<file path="src/rtl/vga_timing_pkg.sv">
// Shared raster timing constants and types for the VGA timing generator.
package vga_timing_pkg;

  // 640x480 @ 60 Hz defaults
  localparam int DEF_H_ACTIVE = 640;
  localparam int DEF_H_FP     = 16;
  localparam int DEF_H_SYNC   = 96;
  localparam int DEF_H_BP     = 48;
  localparam int DEF_V_ACTIVE = 480;
  localparam int DEF_V_FP     = 10;
  localparam int DEF_V_SYNC   = 2;
  localparam int DEF_V_BP     = 33;

  localparam int DEF_H_TOTAL = DEF_H_ACTIVE + DEF_H_FP + DEF_H_SYNC + DEF_H_BP;
  localparam int DEF_V_TOTAL = DEF_V_ACTIVE + DEF_V_FP + DEF_V_SYNC + DEF_V_BP;

  typedef enum logic [1:0] {ACTIVE, FRONT, SYNC, BACK} vga_phase_e;

  typedef logic [9:0] coord_t;

endpackage

</file>
<file path="src/rtl/vga_axis_counter.sv">
// One raster axis: position counter plus the phase FSM that tracks it.
// The phase only moves on the same step as the count, so the two can
// never disagree.
module vga_axis_counter
  import vga_timing_pkg::*;
#(
  parameter int ACTIVE_LEN = DEF_H_ACTIVE,
  parameter int FP_LEN     = DEF_H_FP,
  parameter int SYNC_LEN   = DEF_H_SYNC,
  parameter int BP_LEN     = DEF_H_BP
) (
  input  logic       clk,
  input  logic       reset,
  input  logic       step,
  output coord_t     count,
  output vga_phase_e phase,
  output logic       wrap
);

  localparam int TOTAL = ACTIVE_LEN + FP_LEN + SYNC_LEN + BP_LEN;

  // last count value of each phase
  localparam coord_t ACT_END  = coord_t'(ACTIVE_LEN - 1);
  localparam coord_t FP_END   = coord_t'(ACTIVE_LEN + FP_LEN - 1);
  localparam coord_t SYNC_END = coord_t'(ACTIVE_LEN + FP_LEN + SYNC_LEN - 1);
  localparam coord_t LAST     = coord_t'(TOTAL - 1);

  if (TOTAL > 1024 || ACTIVE_LEN < 1 || FP_LEN < 1 || SYNC_LEN < 1 || BP_LEN < 1) begin : g_bad_geom
    $error("vga_axis_counter: every phase needs >=1 count and the total must fit 10 bits");
  end

  // wrap is combinational so the next axis steps on the very same edge
  assign wrap = step && (count == LAST);

  // advance count and phase together on each step
  always_ff @(posedge clk) begin
    if (reset) begin
      count <= '0;
      phase <= ACTIVE;
    end else if (step) begin
      if (count == LAST) begin
        count <= '0;
        phase <= ACTIVE;
      end else begin
        count <= count + 1'b1;
        case (phase)
          ACTIVE:  if (count == ACT_END)  phase <= FRONT;
          FRONT:   if (count == FP_END)   phase <= SYNC;
          SYNC:    if (count == SYNC_END) phase <= BACK;
          default: ;
        endcase
      end
    end
  end

endmodule

</file>
<file path="src/rtl/vga_timing_gen.sv">
// VGA raster timing generator: clock divider, H/V axis counters and a
// registered output decode stage (DE, coordinates, syncs, start pulses).
// Optional frame counter enabled by defining VGA_TIMING_FRAME_CNT_EN.
module vga_timing_gen
  import vga_timing_pkg::*;
#(
  parameter int   CLK_DIV  = 4,
  parameter int   H_ACTIVE = DEF_H_ACTIVE,
  parameter int   H_FP     = DEF_H_FP,
  parameter int   H_SYNC   = DEF_H_SYNC,
  parameter int   H_BP     = DEF_H_BP,
  parameter int   V_ACTIVE = DEF_V_ACTIVE,
  parameter int   V_FP     = DEF_V_FP,
  parameter int   V_SYNC   = DEF_V_SYNC,
  parameter int   V_BP     = DEF_V_BP,
  parameter logic SYNC_POL = 1'b0
) (
  input  logic        clk,
  input  logic        reset,
  output logic        pclk,
  output logic        pix_tick,
  output logic        DE,
  output logic [9:0]  x_pixel,
  output logic [9:0]  y_pixel,
  output logic        h_sync,
  output logic        v_sync,
  output logic        line_start,
  output logic        frame_start,
  output logic [15:0] frame_cnt
);

  if (CLK_DIV < 2 || (CLK_DIV % 2) != 0) begin : g_bad_div
    $error("vga_timing_gen: CLK_DIV must be even and >= 2");
  end

  localparam int DW = $clog2(CLK_DIV);
  localparam logic [DW-1:0] DIV_LAST = DW'(CLK_DIV - 1);
  localparam logic [DW-1:0] DIV_HALF = DW'(CLK_DIV / 2);

  logic [DW-1:0] div_cnt, div_nxt;
  coord_t        h_cnt, v_cnt;
  vga_phase_e    h_phase, v_phase;
  logic          h_wrap, v_wrap;
  logic          line_moved, frame_moved;

  // next divider value; pix_tick/pclk are registered copies of its decode
  always_comb begin
    div_nxt = (div_cnt == DIV_LAST) ? '0 : div_cnt + 1'b1;
  end

  // pixel-rate divider
  always_ff @(posedge clk) begin
    if (reset) begin
      div_cnt  <= '0;
      pix_tick <= 1'b0;
      pclk     <= 1'b0;
    end else begin
      div_cnt  <= div_nxt;
      pix_tick <= (div_nxt == DIV_LAST);
      pclk     <= (div_nxt >= DIV_HALF);
    end
  end

  vga_axis_counter #(
    .ACTIVE_LEN (H_ACTIVE),
    .FP_LEN     (H_FP),
    .SYNC_LEN   (H_SYNC),
    .BP_LEN     (H_BP)
  ) u_h (
    .clk   (clk),
    .reset (reset),
    .step  (pix_tick),
    .count (h_cnt),
    .phase (h_phase),
    .wrap  (h_wrap)
  );

  vga_axis_counter #(
    .ACTIVE_LEN (V_ACTIVE),
    .FP_LEN     (V_FP),
    .SYNC_LEN   (V_SYNC),
    .BP_LEN     (V_BP)
  ) u_v (
    .clk   (clk),
    .reset (reset),
    .step  (h_wrap),
    .count (v_cnt),
    .phase (v_phase),
    .wrap  (v_wrap)
  );

  // remember that the counters just arrived at x=0 / (0,0); reset counts
  // as an arrival so the first decoded pixel also pulses both starts
  always_ff @(posedge clk) begin
    if (reset) begin
      line_moved  <= 1'b1;
      frame_moved <= 1'b1;
    end else begin
      line_moved  <= h_wrap;
      frame_moved <= v_wrap;
    end
  end

  // output decode, one clk behind the counters, all on the same edge
  always_ff @(posedge clk) begin
    if (reset) begin
      DE          <= 1'b0;
      x_pixel     <= '0;
      y_pixel     <= '0;
      h_sync      <= ~SYNC_POL;
      v_sync      <= ~SYNC_POL;
      line_start  <= 1'b0;
      frame_start <= 1'b0;
    end else begin
      DE          <= (h_phase == ACTIVE) && (v_phase == ACTIVE);
      x_pixel     <= h_cnt;
      y_pixel     <= v_cnt;
      h_sync      <= (h_phase == SYNC) ? SYNC_POL : ~SYNC_POL;
      v_sync      <= (v_phase == SYNC) ? SYNC_POL : ~SYNC_POL;
      line_start  <= line_moved;
      frame_start <= frame_moved;
    end
  end

`ifdef VGA_TIMING_FRAME_CNT_EN
  // count frames; the increment lands together with frame_start
  always_ff @(posedge clk) begin
    if (reset)            frame_cnt <= '0;
    else if (frame_moved) frame_cnt <= frame_cnt + 16'd1;
  end
`else
  assign frame_cnt = '0;
`endif

endmodule
</file>
<file path="config.mk">
export PLATFORM = ihp-sg13g2
export DESIGN_NAME = vga_timing_gen
export DESIGN_NICKNAME = d
export VERILOG_FILES = /design/src/rtl/vga_timing_pkg.sv /design/src/rtl/vga_axis_counter.sv /design/src/rtl/vga_timing_gen.sv
export SDC_FILE = /design/constraint.sdc
export NUM_CORES = 1
export LEC_CHECK = 0
export BUFFER_PORTS_ARGS = -buffer_cell sg13g2_buf_2
export CELL_PAD_IN_SITES_DETAIL_PLACEMENT = 1
export CELL_PAD_IN_SITES_GLOBAL_PLACEMENT = 1
export CORE_MARGIN = 35
export CORE_UTILIZATION = 45
export CTS_CLUSTER_DIAMETER = 60
export CTS_CLUSTER_SIZE = 8
export DETAILED_ROUTE_END_ITERATION = 12
export PLACE_DENSITY_LB_ADDON = 0.08
export SYNTH_ARGS = -nofsm -noshare
export SYNTH_HDL_FRONTEND = slang
export SYNTH_SLANG_ARGS = --single-unit
</file>
<file path="constraint.sdc">
create_clock -name clk -period 1.95 [get_ports clk]
set_clock_uncertainty 0.15 [all_clocks]
set_input_delay 0.585 -clock clk [delete_from_list [all_inputs] [get_ports clk]]
set_output_delay 0.585 -clock clk [all_outputs]
set_load 0.02 [all_outputs]
</file>
==> impl_metrics.ini <==
[critical_path]
slowest_delay_ns = 0.26
slowest_stage = nor4_2
path_class = reg -> reg
cp_num_buf_inv = 2
worst-path-max-fanout = 8
critical-path-top-delay-family = simple AND/OR/NAND/NOR gates
cp-end-kind = flip-flop
path_cells = nand4_1 -> nor4_2 -> nand4_1 -> buf_4 -> buf_1 -> nor3_1 -> a21o_1
cp-start-kind = flip-flop
cp_data_arrival_time_ns = 1.50
cp.required_ns = 1.92
critical_path.most_common_cell = nand4_1

[timing]
setup_violations = 0
period_minus_slack_ns = 1.53
finalHoldViolCount = 0
period_share = 0.783
max_clock_freq_mhz = 655
tightest_slew_ns = 0.304
drv_fanout = 0
finalSetupTns_ns = 0
rsz0062_at_grt = no
slew_headroom = 0.879
drv_slew = 0

[routing]
routed_wl_um = 7640
wl_per_cell_um = 23.0
drcViolationCount = 0
post_drt_via_cell_ratio = 5.02
drt_iter0_drc = 69
first_pass_iters = 4
postRouteAntennaNets = 0
via_count = 1667

[global_routing]
grt_max_degree = 9
grt_pass1_vias = 1784
grtUsageTotal = 0.0375
overflow = 0
grt_pass1_wl_um = 11800
grt_antenna_before_repair = 0

[clock_tree]
clockBufferDepth = 2
cts_inserted_buffers = 9
clock_sinks = 54
insertion_delay_ns = 0.23
root_buffer = buf_4
cts_max_level = 3
path_clk_slew_ns = 0.05
cts_tree = built

[power_and_ir_drop]
swShare = 0.142
power_frac_seq = 0.765
leakage_nw = 245
power_frac_comb = 0.030
power.density_nw_per_um2 = 379
switching_power_w = 0.000278
clockPowerShare = 0.204
ir_drop_mv = 1.93
internal_power_w = 0.00168

[placed_design]
port_buffers = 28
dp_hpwl_um = 6130
placed_cell_area_um2 = 5020
place.gp.congestion = 0.483

[cells_and_area]
syn_to_final_growth_pct = 18.1
design_area_um2 = 5180
drive_above_1_share = 0.130
nNetsFinal = 334
n_antenna_cell = 0

[synthesis]
yosysTopAreaCell = dfrbpq_1
ys_seq_area_frac = 0.603
synth_area_leaders = dfrbpq_1, nor2b_1, nor2_1, buf_1, xnor2_1
synth-seq-cells = 54
yosys_warnings = 1
synth_top_area_share = 0.603
postSynth.topFlopCell = dfrbpq_1
synthDistinctLibCells = 33
synth_cells = 236
syn_area_per_cell_um2 = 18.6
synth_area_um2 = 4390

[floorplan]
initial_core_util = 0.472
nWellTaps = 0
rows = 25
die_area_um2 = 28500
die_y_um = 169
num_io_pins = 45
core_area_um2 = 9300
die-width_um = 169

[run]
cap_violations = 0

[worst_hold_path]
hold_path.class = reg -> reg

[status]
status = finished, final reports clean
routing by layer:
layer | part of all wire | wire length (um) | global-route usage | up-vias
Metal5 | 0 | 0 | 0 | -
Metal4 | 0.026 | 196 | 0 | 0
Metal3 | 0.40 | 3050 | 0.0546 | 33
Metal2 | 0.58 | 4400 | 0.100 | 696
Metal1 | - | - | - | 938
cell type report:
cell class | instances | area, um2
fillers | 617 | 4120
flip-flops and latches | 54 | 2650
multi-input cells | 151 | 1500
tie cells | 70 | 508
repair buffers | 40 | 348
clock buffers | 9 | 131
inverters | 6 | 32.7
clock inverters | 2 | 10.9
power by group through the flow:
stage	clock, W	combinational, W	sequential [W]
2_1_floorplan	0	0.0000445	0.00153
3_3_place_gp	0	0.0000557	0.00152
3_5_place_dp	0	0.0000566	0.00152
4_1_cts	0.000422	0.0000567	0.00150
5_1_grt	0.000460	0.0000696	0.00150
6_report	0.000401	0.0000592	0.00150
kinds of logic after synthesis:
kind of cell | synth area share
AND/OR/NAND/NOR | 0.234
flip-flops | 0.603
buffers and inverters | 0.0509
AO/OA/AOI/OAI | 0.0579
XOR/XNOR | 0.0463
other | 0.00331
multiplexers | 0.00414
cells in the final DEF (no fill, tap or decap):
master | synthesis | final
and4_1 | 1 | 1
dfrbpq_1 | 54 | 54
xnor2_1 | 7 | 7
nor4_2 | 1 | 1
or2_1 | 3 | 3
nand2_1 | 11 | 11
o21ai_1 | 7 | 7
nand3b_1 | 2 | 2
a221oi_1 | 2 | 2
nor4_1 | 6 | 6
mux2_1 | 1 | 1
nor2b_1 | 24 | 24
inv_1 | 6 | 8
xor2_1 | 7 | 7
nor3_1 | 3 | 3
or3_1 | 5 | 5
a22oi_1 | 2 | 2
and4_2 | 1 | 1
tiehi | 1 | 54
nand2b_1 | 4 | 4
nand3_1 | 8 | 8
nor2_1 | 29 | 29
or4_1 | 1 | 1
tielo | 1 | 16
or2_2 | 3 | 3
a21o_1 | 6 | 6
buf_2 | 0 | 28
and2_1 | 5 | 5
nand4_1 | 4 | 4
a21oi_1 | 7 | 7
and3_1 | 1 | 1
buf_4 | 1 | 10
buf_1 | 21 | 11
synth_stat cells, drive strengths merged, types with 5 or more instances:
cell / count
a21o: 6
a21oi: 7
and2: 5
buf: 23
dfrbpq: 54
inv: 6
nand2: 11
nand3: 8
nor2: 29
nor2b: 24
nor4: 7
o21ai: 7
or2: 6
or3: 5
xnor2: 7
xor2: 7
stage by stage:
stage / cells / setup slack, ns / power [W] / util / hold slack (ns)
after CTS: 331 / 0.192 / 0.00198 / 0.555 / 0.115
after global routing: 332 / 0.258 / 0.00203 / 0.557 / 0.121
after global placement: 320 / 0.278 / 0.00158 / 0.540 / 0.103
after detailed placement: 320 / 0.223 / 0.00158 / 0.540 / 0.102
final: 332 / 0.422 / 0.00196 / 0.557 / 0.112
after floorplan: 304 / 0.443 / 0.00157 / - / 0.0964
registers in the layout (all words and copies together) (netlist names):
name	flops
u_h.count	10
u_v.count	10
x_pixel	10
y_pixel	10
u_h.phase	2
u_v.phase	2
DE	1
div_cnt	1
frame_moved	1
frame_start	1
h_sync	1
line_moved	1
line_start	1
pclk	1
pix_tick	1
v_sync	1
final timing paths:
| kind | from | end | slack, ns | cells past startpoint |
|---|---|---|---|---|
| worst max-delay path | u_h.count[0]$_SDFFE_PP0P_ | u_v.count[5]$_SDFFE_PP0P_ | 0.42 | 7 |
| worst min-delay path | frame_moved$_SDFF_PP1_ | frame_start$_SDFF_PP0_ | 0.11 | 1 |
| worst max register to register | u_h.count[0]$_SDFFE_PP0P_ | u_v.count[5]$_SDFFE_PP0P_ | 0.42 | 7 |
| worst min register to register | frame_moved$_SDFF_PP1_ | frame_start$_SDFF_PP0_ | 0.11 | 1 |
worst register-to-register path, stage by stage (launching register included):
cell	delay, ns
dfrbpq_1	0.24
nand4_1	0.21
nor4_2	0.26
nand4_1	0.17
buf_4	0.13
buf_1	0.09
nor3_1	0.09
a21o_1	0.09
repair_timing:
action	CTS	global route
setup buffers	0	1
gates resized for setup	0	0
setup endpoints to repair	0	1
hold buffers	0	0
No activity file was read; power rests on OpenSTA's default activity.
